`src/rtl/gen_shuffle_idx_pkg.sv`:
```
`default_nettype none
// +----------------------------------------------------------------------------+
// | Module   : gen_shuffle_idx_pkg                                             |
// | Purpose  : Shared definitions for the SDF FFT output-reordering logic.     |
// |            Holds the bit-reversal helper that the reorder buffer also      |
// |            uses, plus the default transform size.                          |
// | Revision : 1.0 - initial release                                           |
// +----------------------------------------------------------------------------+
package gen_shuffle_idx_pkg;

  // Default log2 FFT size and the widest index the helper supports.
  localparam int DEFAULT_N = 4;
  localparam int MAX_W     = 16;

  // bitrev: out[i] = k[w-1-i] for i in 0..w-1; bits at and above w read as 0.
  // The width is a run-time argument so one function serves every FFT size.
  function automatic logic [MAX_W-1:0] bitrev(input logic [MAX_W-1:0] k,
                                              input int               w);
    logic [MAX_W-1:0] r;
    r = '0;
    for (int i = 0; i < MAX_W; i++) begin
      if (i < w) r[i] = k[w-1-i];
    end
    return r;
  endfunction

endpackage
`default_nettype wire

```
`src/rtl/gen_shuffle_idx_if.sv`:
```
`default_nettype none
// +----------------------------------------------------------------------------+
// | Module   : gen_shuffle_idx_if                                              |
// | Purpose  : Table bus between the shuffle-index generator and its readers.  |
// |   shuffle_idx : [N-1:0] x 2**N, entry k = bitrev(k) once filled            |
// |   done        : high once every entry is valid                             |
// |   master = generator (drives), slave = reorder buffer (reads)              |
// | Revision : 1.0 - initial release                                           |
// +----------------------------------------------------------------------------+
interface gen_shuffle_idx_if #(
  parameter int N = 4
);
  logic [N-1:0] shuffle_idx [2**N];
  logic         done;

  modport master (output shuffle_idx, output done);
  modport slave  (input  shuffle_idx, input  done);
endinterface
`default_nettype wire

```
`src/rtl/gen_shuffle_idx_bit_reverse.sv`:
```
`default_nettype none
// +----------------------------------------------------------------------------+
// | Module   : bit_reverse                                                     |
// | Purpose  : Combinational W-bit bit reversal, out_o[i] = in_i[W-1-i].       |
// |   in_i  : [W-1:0] value to reverse                                         |
// |   out_o : [W-1:0] reversed value                                           |
// | Revision : 1.0 - initial release                                           |
// +----------------------------------------------------------------------------+
module bit_reverse #(
  parameter int W = 4
) (
  input  logic [W-1:0] in_i,
  output logic [W-1:0] out_o
);

  // Pure wiring: no logic, no width growth.
  for (genvar i = 0; i < W; i++) begin : g_bit
    assign out_o[i] = in_i[W-1-i];
  end

endmodule
`default_nettype wire

```
`src/rtl/gen_shuffle_idx.sv`:
```
`default_nettype none
// +----------------------------------------------------------------------------+
// | Module   : gen_shuffle_idx                                                 |
// | Purpose  : Builds the radix-2 SDF FFT output-reordering table. Entry k     |
// |            holds bitrev_N(k). One entry is written per clock after reset;  |
// |            afterwards the table is held statically so readers can index    |
// |            it combinationally.                                             |
// |   clk    : rising-edge clock                                               |
// |   rst    : synchronous, active-high reset (clears table and restarts fill) |
// |   out_if : master side of the table bus (shuffle_idx[], done)              |
// | Revision : 1.0 - initial release                                           |
// +----------------------------------------------------------------------------+
module gen_shuffle_idx
  import gen_shuffle_idx_pkg::*;
#(
  parameter int N = DEFAULT_N
) (
  input  logic                 clk,
  input  logic                 rst,
  gen_shuffle_idx_if.master    out_if
);

  localparam int NPTS = 2**N;

  // One extra counter bit so the count can rest at NPTS once the fill ends.
  logic [N:0]   cnt_q, cnt_d;
  logic         done_q, done_d;
  logic [N-1:0] rev_w;
  logic         last_w;
  logic [N-1:0] tbl_q [NPTS];

  bit_reverse #(.W(N)) u_bit_reverse (
    .in_i  (cnt_q[N-1:0]),
    .out_o (rev_w)
  );

  // The last write happens while cnt = NPTS-1, so done rises on that same edge.
  assign last_w = (cnt_q == (N+1)'(NPTS-1));

  always_comb begin
    cnt_d  = cnt_q;
    done_d = done_q;
    if (!done_q) begin
      cnt_d = cnt_q + 1'b1;
      if (last_w) done_d = 1'b1;
    end
  end

  always_ff @(posedge clk) begin
    if (rst) begin
      cnt_q  <= '0;
      done_q <= 1'b0;
    end else begin
      cnt_q  <= cnt_d;
      done_q <= done_d;
    end
  end

  // Per-entry register with its own write enable; reset clears every entry
  // so a fill interrupted by reset leaves no stale values behind.
  for (genvar k = 0; k < NPTS; k++) begin : g_entry
    always_ff @(posedge clk) begin
      if (rst) begin
        tbl_q[k] <= '0;
      end else if (!done_q && (cnt_q == (N+1)'(k))) begin
        tbl_q[k] <= rev_w;
      end
    end
    assign out_if.shuffle_idx[k] = tbl_q[k];
  end

  assign out_if.done = done_q;

endmodule
`default_nettype wire

```
`src/flat_wrapper.sv`:
```
// flat-port wrapper written by rule: the top's interface ports become plain ports
module gen_shuffle_idx_flat import gen_shuffle_idx_pkg::*;
#(
  parameter int N = DEFAULT_N
)
  (clk, rst, out_if_shuffle_idx, out_if_done);
  gen_shuffle_idx_if #(.N(N)) out_if_i ();
  input  logic clk;
  input  logic rst;
  output wire logic [$bits(out_if_i.shuffle_idx)-1:0] out_if_shuffle_idx;
  output wire logic [$bits(out_if_i.done)-1:0] out_if_done;
  assign out_if_shuffle_idx = {>>{out_if_i.shuffle_idx}};
  assign out_if_done = out_if_i.done;
  gen_shuffle_idx #(.N(N)) u_core (.clk(clk), .rst(rst), .out_if(out_if_i));
endmodule
```
`config.mk`:
```
export PLATFORM = asap7
export DESIGN_NAME = gen_shuffle_idx_flat
export DESIGN_NICKNAME = d
export VERILOG_FILES = /design/src/rtl/gen_shuffle_idx_pkg.sv /design/src/rtl/gen_shuffle_idx_if.sv /design/src/rtl/gen_shuffle_idx_bit_reverse.sv /design/src/rtl/gen_shuffle_idx.sv /design/src/flat_wrapper.sv
export SDC_FILE = /design/constraint.sdc
export NUM_CORES = 1
export LEC_CHECK = 0
export BUFFER_PORTS_ARGS = -buffer_cell BUFx2_ASAP7_75t_R
export CAP_MARGIN = 20
export CORE_AREA = 1.5 1.5 10.6 10.8
export CORNER = TC
export CTS_CLUSTER_SIZE = 40
export DETAILED_ROUTE_END_ITERATION = 6
export DIE_AREA = 0 0 12.1 12.3
export MAX_ROUTING_LAYER = M5
export PLACE_DENSITY = 0.65
export SLEW_MARGIN = 40
export SYNTH_ARGS = -nofsm -noshare
export SYNTH_HDL_FRONTEND = slang
export SYNTH_SLANG_ARGS = --single-unit
export TNS_END_PERCENT = 100
```
`constraint.sdc`:
```
# times in ps, capacitances in fF
create_clock -name clk -period 310 [get_ports clk]
set_clock_uncertainty 5 [all_clocks]
set_input_delay 15.5 -clock clk [delete_from_list [all_inputs] [get_ports clk]]
set_output_delay 15.5 -clock clk [all_outputs]
set_load 0.5 [all_outputs]
```
; ---- Word-level counts from Yosys, hierarchy flattened
; Memory sizes are Yosys's and may differ from the RTL's.
; Cells that the tools add are included.
[op_classes]
add_sub_neg = 1
eq_ne = 15
n_mux = 68
bitwise_logic = 16
n_reduce_logical = 18
[op_table]
columns = op, count
row1 = $mux 4, 16
row2 = $mux 1, 52
row3 = $eq 5x4->1 const B, 8
row4 = $eq 5x3->1 const B, 4
row5 = $logic_and 1x1->1, 16
row6 = $or 1x1->1, 16
row7 = $eq 5x2->1 const B, 2
row8 = $add 5x1->5 const B, 1
row9 = $eq 5x1->1 const B, 1
row10 = $logic_not 5->1, 1
row11 = $logic_not 1->1, 1
[word_totals]
ff_bits = 6
ramBits = 64
input_bits = 2
word_cells = 121
n_memories = 1
[mem_list]
columns = name, words, word_bits, rd, rd_clocked_by_memory_dff, wr, line_no
row1 = u_core.tbl_q, 16, 4, 16, 0, 16, gen_shuffle_idx.sv:30  ; logic [N-1:0] tbl_q [NPTS];

; ---- Longest topological paths before layout
; Gate-level depths: netlist of run 1.
[logic_depth]
depth_word = 6
mapped_depth = 6
mapped_depth_nobuf = 3

; ---- By module
; A second synthesis of run 1 with hierarchy kept.
[unflattened]
hier_cells = 369
area_unflattened_um2 = 45.665
[modules_own_cells]
columns = mod, n_inst, cells_each, area_per_inst_um2, seq_area_each_um2
row1 = gen_shuffle_idx, 1, 365, 45.373, 20.412
row2 = bit_reverse, 1, 4, 0.292, 0.000

; ---- Worst setup path before layout of run 1
; OpenSTA, ideal clock, no wires.
[synth_timing]
kind = register -> register
from = register u_core.cnt_q[2]
to = memory u_core.tbl_q[4][0] (netlist: u_core.tbl_q[0][16])
setup_ps = 20.2
arrival_time_ps = 200.6
required_ps = 284.8
path_slack_ps = 84.2
stages_incl_launch_ff = 5
path_buffers = 1
period_less_slack_ps = 225.8
cell_sequence = DFFHQNx1 INVx1 NAND2x1 BUFx2 OA211x2
[synth_lines]
columns = element, line_no
row1 = "start, declared", gen_shuffle_idx.sv:26  ; logic [N:0] cnt_q, cnt_d;
row2 = "start signal, assigned", gen_shuffle_idx.sv:54  ; cnt_q <= cnt_d;
row3 = "end, declared", gen_shuffle_idx.sv:30

==> impl_metrics.env, run 1 <==
export IMPL_via_per_inst=5.82
export IMPL_holdWs_ps=11.3
export IMPL_status="completed"
export IMPL_htree_levels=3
export IMPL_synth_top_area_share_pct=56.1
export IMPL_synthesis_nets=261
export IMPL_cts_sinks=70
export IMPL_finalCritPeriodShare_pct=82.1
export IMPL_drt_iter0_drc=62
export IMPL_fmax_ghz=3.93
export IMPL_crit_type="reg -> reg"
export IMPL_cp_data_arrival_time_ps=300
export IMPL_drive_gt1_share_pct=34.7
export IMPL_avgRoutedWirePerCell_um=1.63
export IMPL_clk_latency_ps=63
export IMPL_slew_violations=0
export IMPL_dr_total_vias=2309
export IMPL_ctsHoldBuffers=2
export IMPL_synth_distinct_cells=26
export IMPL_cts_resized=0
export IMPL_cts_root_buf="BUFx2"
export IMPL_worst_ep_required_time_ps=355
export IMPL_fin_crit_ps=255
export IMPL_synth_area_um2=36.4
export IMPL_max_stage_delay_ps=79
export IMPL_power_density_nw_per_um2=10400
export IMPL_antenna_cells_inserted=0
export IMPL_drcViolationCount=0
export IMPL_std_cell_rows=34
export IMPL_io_buffers=66
export IMPL_reg2regPathDepth=3
export IMPL_gp_congestion=0.538
export IMPL_grt_pass1_vias=2166
export IMPL_antenna_left=0
export IMPL_grt_max_degree=23
export IMPL_tns_ps=0
export IMPL_cp_depth=3
export IMPL_core_um2=83.3
export IMPL_critPathLaunch="u_core.cnt_q[2]"
export IMPL_ys_warn_count=1
export IMPL_ys_seq_elements=70
export IMPL_cts_setup_buffers=0
export IMPL_vdd_drop_max_mv=2.90
export IMPL_cts_buffers=9
export IMPL_drv_cap=0
export IMPL_worst_setup_path_start_kind="flip-flop"
export IMPL_initial_core_util_pct=43.7
export IMPL_postSynthAreaPerCell_um2=0.140
export IMPL_setup_viol=0
export IMPL_leakage_nw=40.8
export IMPL_finalWirelength_um=647
export IMPL_instances_no_fill=397
export IMPL_dieArea_um2=149
export IMPL_grt_pass1_wl_um=1030
export IMPL_synthAdderAreaFrac_pct=0
export IMPL_hold_violations=0
export IMPL_critPathCaptureType="flip-flop"
export IMPL_cp_endpoint="u_core.tbl_q[0][16]"
export IMPL_dieWidth_um=12.1
export IMPL_synth_comb_area_leader="compound AO/OA/AOI/OAI gates"
export IMPL_critPathBufInv=1
export IMPL_drt_pass1_iter_count=4
export IMPL_clock_tree_buffer_depth=2
export IMPL_placedCellCount=379
export IMPL_area_growth_pct=19.2
export IMPL_tightestPinTransition_ps=124
export IMPL_fill_cells=481
export IMPL_ys_seq_area_share_pct=56.1
export IMPL_grt_util_all_layers_pct=7.12
export IMPL_crit_slowest_cell="DFFHQNx1"
export IMPL_r2r_slack_ps=55
export IMPL_overflow=0
export IMPL_fp_dieH_um=12.3
export IMPL_reg2reg_from="u_core.cnt_q[2]"
export IMPL_r2r_end="u_core.tbl_q[0][16]"
export IMPL_hp_class="in -> reg"
export IMPL_io_pins=67
export IMPL_postSynthCellCount=259
export IMPL_synth_compound_area_share_pct=17.9
export IMPL_hpwl_um=489
export IMPL_cts_tree="built"
export IMPL_cp_top_family="flip-flops"
export IMPL_rsz0062_at_grt="no"
export IMPL_final_nets=326
export IMPL_synth_simple_area_share_pct=12.5
export IMPL_crit_fanout=12
export IMPL_slew_headroom_pct=61.3
export IMPL_clk_pin_slew_worst_paths_ps=35
export IMPL_synthXorXnorAreaFrac_pct=0.441
export IMPL_synth_largest_area_cell="DFFHQNx1"
export IMPL_yosys_top_cells_area="DFFHQNx1 (56%), INVx1 (8.5%), OAI21x1 (5.8%)"
export IMPL_path_cells="INVx1 -> NAND2x1 -> OA211x2"
## flip-flops by register name, summed over array words and instances, names as in the netlist
name	flops
u_core.cnt_q	5
u_core.out_if.done	1
u_core.tbl_q	64
## synth_stat cells
cell	n
AND2x2	2
AND3x1	16
AND3x2	1
AND5x1	1
AO21x1	3
AO31x2	1
AO32x1	5
AOI21x1	1
BUFx2	9
BUFx3	3
BUFx6f	5
DFFHQNx1	70
INVx1	71
NAND2x1	3
NAND2x2	1
NOR2x1	7
OA211x2	15
OAI21x1	18
OAI22x1	10
OR2x2	2
OR3x1	3
OR4x1	3
OR4x2	1
OR5x1	4
OR5x2	3
XNOR2x2	1
## worst register-to-register path, delay by kind of cell (launching register included)
family	cells	stage delay [ps]
buffers and inverters	1	42
flip-flops	1	79
AND/OR/NAND/NOR	1	69
AO/OA/AOI/OAI	1	47
## report_power, final
group	total, mW	switching (mW)	internal, mW	leakage (nW)
Clock	0.156	0.0959	0.0603	1.58
Combinational	0.0223	0.0147	0.00755	23.8
Sequential	0.272	0.00331	0.269	15.3
Total	0.451	0.114	0.337	40.8
## logic make-up (layout without fill, tap and decap cells)
kind of cell / count (synthesis) / in the layout
simple gates: 47 / 47
buf+inv: 88 / 158
flops: 70 / 70
xor+xnor: 1 / 1
compound gates: 53 / 53
## worst min path at each step
stage | end | startpoint | depth (start not counted)
5_1_grt | u_core.cnt_q[3] | rst | 4
3_3_place_gp | u_core.tbl_q[0][30] | u_core.tbl_q[0][30] | 1
3_5_place_dp | u_core.tbl_q[0][29] | u_core.tbl_q[0][29] | 1
4_1_cts | u_core.cnt_q[3] | rst | 4
6_report | u_core.cnt_q[4] | rst | 4
2_1_floorplan | u_core.tbl_q[0][17] | u_core.tbl_q[0][17] | 1
## per-layer routing
layer	wire length (um)	global-route usage (%)
M7	0	-
M6	0	-
M5	46	3.21
M4	49	2.44
M3	278	9.94
M2	272	11.4
## metrics by stage
step | worst slack (ps) | util, % | total power [mW] | area, um^2
2_1_floorplan | 84.2 | - | 0.305 | 36.4
3_3_place_gp | 63.0 | 50.2 | 0.306 | 41.8
3_5_place_dp | 59.5 | 50.2 | 0.306 | 41.8
4_1_cts | 57.2 | 52.0 | 0.453 | 43.3
5_1_grt | 46.6 | 52.0 | 0.464 | 43.3
6_report | 55.4 | 52.0 | 0.451 | 43.3
## cell usage in the layout (no fill, tap or decap), drive strengths merged, types with 3 or more instances in the layout
| master | n |
|---|---|
| NAND2 | 4 |
| AND3 | 17 |
| OAI21 | 18 |
| BUF | 83 |
| OR4 | 4 |
| OR3 | 3 |
| OAI22 | 10 |
| OR5 | 7 |
| OA211 | 15 |
| DFFHQN | 70 |
| NOR2 | 7 |
| AO21 | 3 |
| AO32 | 5 |
| INV | 75 |
## final cells by class
type | instances | area [um^2] | share of cell area, %
sequential | 70 | 20.4 | 47.1
multi-input combinational | 101 | 11.2 | 25.8
timing repair buffer | 71 | 5.22 | 12.0
inverter | 71 | 3.11 | 7.16
tap | 68 | 1.98 | 4.57
clock buffer | 12 | 1.09 | 2.52
clock inverter | 4 | 0.335 | 0.774
No activity file was read; power rests on OpenSTA's default activity.
==> run 2: changes to the inputs <==
--- a/config.mk
+++ b/config.mk
@@ -13,7 +13,7 @@
 export DETAILED_ROUTE_END_ITERATION = 6
 export DIE_AREA = 0 0 12.1 12.3
 export MAX_ROUTING_LAYER = M5
-export PLACE_DENSITY = 0.65
+export PLACE_DENSITY = 0.68
 export SLEW_MARGIN = 40
 export SYNTH_ARGS = -nofsm -noshare
 export SYNTH_HDL_FRONTEND = slang
==> constraint.sdc (replaced) <==
# times in ps, capacitances in fF
create_clock -name clk -period 215 [get_ports clk]
set_clock_uncertainty 5 [all_clocks]
set_input_delay 10.75 -clock clk [delete_from_list [all_inputs] [get_ports clk]]
set_output_delay 10.75 -clock clk [all_outputs]
set_load 0.5 [all_outputs]
==> impl_metrics.env, run 2 (synthesis results as in run 1) <==
export IMPL_core_um2=83.3
export IMPL_tns_ps=0
export IMPL_switchingPower_mw=0.147
export IMPL_clk_pin_slew_worst_paths_ps=30
export IMPL_gp_congestion=0.548
export IMPL_finalCritPeriodShare_pct=97.1
export IMPL_layout_commonest_cell="BUFx2"
export IMPL_hp_start="rst"
export IMPL_crit_fanout=5
export IMPL_drive_gt1_share_pct=39.1
export IMPL_grt_pass1_wl_um=1040
export IMPL_drt_iter0_drc=46
export IMPL_reg2regPathDepth=3
export IMPL_hold_depth=4
export IMPL_area_growth_pct=23.1
export IMPL_clock_tree_buffer_depth=2
export IMPL_grt_util_all_layers_pct=7.12
export IMPL_min_to="u_core.cnt_q[4]"
export IMPL_regMostFlops="u_core.tbl_q"
export IMPL_seq_power_share_pct=62.5
export IMPL_cts_tree="built"
export IMPL_clk_latency_ps=61
export IMPL_wl_m2_um=261
export IMPL_status="completed"
export IMPL_dieWidth_um=12.1
export IMPL_critPathBufInv=0
export IMPL_tightestPinTransition_ps=82.9
export IMPL_drcViolationCount=0
export IMPL_fin_crit_ps=209
export IMPL_reg2reg_from="u_core.cnt_q[1]"
export IMPL_vdd_drop_max_mv=3.10
export IMPL_via_per_inst=5.73
export IMPL_cts_sinks=70
export IMPL_post_route_util_pct=53.8
export IMPL_clkPwrFrac_pct=31.3
export IMPL_dr_total_vias=2366
export IMPL_antenna_cells_inserted=0
export IMPL_io_pins=67
export IMPL_hpwl_um=506
export IMPL_drt_pass1_iter_count=3
export IMPL_r2r_end="u_core.tbl_q[0][30]"
export IMPL_power_density_nw_per_um2=14000
export IMPL_hp_class="in -> reg"
export IMPL_crit_type="reg -> reg"
export IMPL_critPathCaptureType="flip-flop"
export IMPL_grt_max_degree=21
export IMPL_leakage_nw=43.9
export IMPL_cts_root_buf="BUFx2"
export IMPL_worst_setup_path_start_kind="flip-flop"
export IMPL_cts_buffers=9
export IMPL_intPower_mw=0.479
export IMPL_hold_violations=0
export IMPL_htree_levels=3
export IMPL_dieArea_um2=149
export IMPL_r2r_slack_ps=6
export IMPL_avgRoutedWirePerCell_um=1.56
export IMPL_dp_slack_ps=6.62
export IMPL_cp_data_arrival_time_ps=251
export IMPL_antenna_left=0
export IMPL_io_buffers=66
export IMPL_rsz0062_at_grt="no"
export IMPL_max_stage_delay_ps=72
export IMPL_overflow=0
export IMPL_setup_viol=0
export IMPL_crit_slowest_cell="DFFHQNx1"
export IMPL_slew_violations=0
export IMPL_initial_core_util_pct=43.7
export IMPL_cp_top_family="simple AND/OR/NAND/NOR gates"
export IMPL_fmax_ghz=4.79
export IMPL_grt_pass1_vias=2274
export IMPL_fin_ws_ps=6.32
export IMPL_worst_ep_required_time_ps=257
export IMPL_std_cell_rows=34
export IMPL_p_sw_share_pct=23.5
export IMPL_finalWirelength_um=645
export IMPL_power_frac_comb_pct=6.2
export IMPL_slew_headroom_pct=74.1
export IMPL_path_cells="OR2x2 -> OR5x2 -> OAI21x1"
export IMPL_dr_wl_m4_um=52
export IMPL_dr_wl_m3_um=288
export IMPL_fp_dieH_um=12.3
export IMPL_mostFrequentLayoutCells="BUFx2 (78), DFFHQNx1 (70), INVx1 (68), BUFx3 (22), OAI21x1 (18)"
export IMPL_final_nets=345
export IMPL_largest_reg_flops=64
export IMPL_drv_cap=0
## run 2: area by class of cell
| class | instances | area [um^2] |
|---|---|---|
| clock buffers | 12 | 1.05 |
| clock inverters | 1 | 0.0729 |
| fillers | 465 | 38.5 |
| inverters | 71 | 3.15 |
| multi-input cells | 101 | 11.2 |
| flip-flops and latches | 70 | 20.4 |
| well taps | 68 | 1.98 |
| repair buffers | 90 | 6.88 |
## run 2: worst min-delay path, cell delays in order
cell and delay (ps):
BUFx2 13, BUFx2 35, NOR2x1 15, AO32x1 20
## run 2: repair_timing
item                                   4_1_cts  5_1_grt
resized for setup                            0        3
setup endpoints to repair                    1        9
setup buffers                                2        0
hold buffers                                 2        0
endpoints found under the hold margin        4        0
## run 2: power groups by stage
stage               sequential (mW)  combinational (mW)  clock (mW)
finish                        0.392              0.0386       0.196
global route                  0.392              0.0409       0.210
CTS                           0.392              0.0389       0.200
detailed placement            0.409              0.0382           0
global placement              0.409              0.0380           0
floorplan                     0.409              0.0304           0
## run 2: through the flow
stage	area [um^2]	std cells	hold WS (ps)	total power, mW
2_1_floorplan	36.4	259	45.5	0.439
3_3_place_gp	43.3	396	46.9	0.447
3_5_place_dp	43.3	396	47.1	0.447
4_1_cts	44.7	413	10.2	0.631
5_1_grt	44.8	413	10.7	0.643
6_report	44.8	413	12.0	0.627
## run 2: metal layers
metal | vias up | GRT usage [%] | part of all wire (%)
M6 | 0 | - | 0
M5 | 0 | 2.74 | 6.5
M3 | 118 | 10.1 | 45
M1 | 998 | - | -
M2 | 1205 | 11.6 | 40
M7 | - | - | 0
M4 | 45 | 2.49 | 8.1
## run 2: worst max-delay path by stage
stage	startpoint	end	slack, ps	depth (start not counted)
6_report	u_core.cnt_q[1]	u_core.tbl_q[0][30]	6	3
2_1_floorplan	u_core.cnt_q[1]	u_core.tbl_q[0][29]	1	3
5_1_grt	u_core.cnt_q[1]	u_core.tbl_q[0][30]	0.8	3
3_5_place_dp	u_core.cnt_q[1]	u_core.tbl_q[0][30]	7	3
3_3_place_gp	u_core.cnt_q[1]	u_core.tbl_q[0][30]	8	3
4_1_cts	u_core.cnt_q[0]	u_core.tbl_q[1][11]	2	3
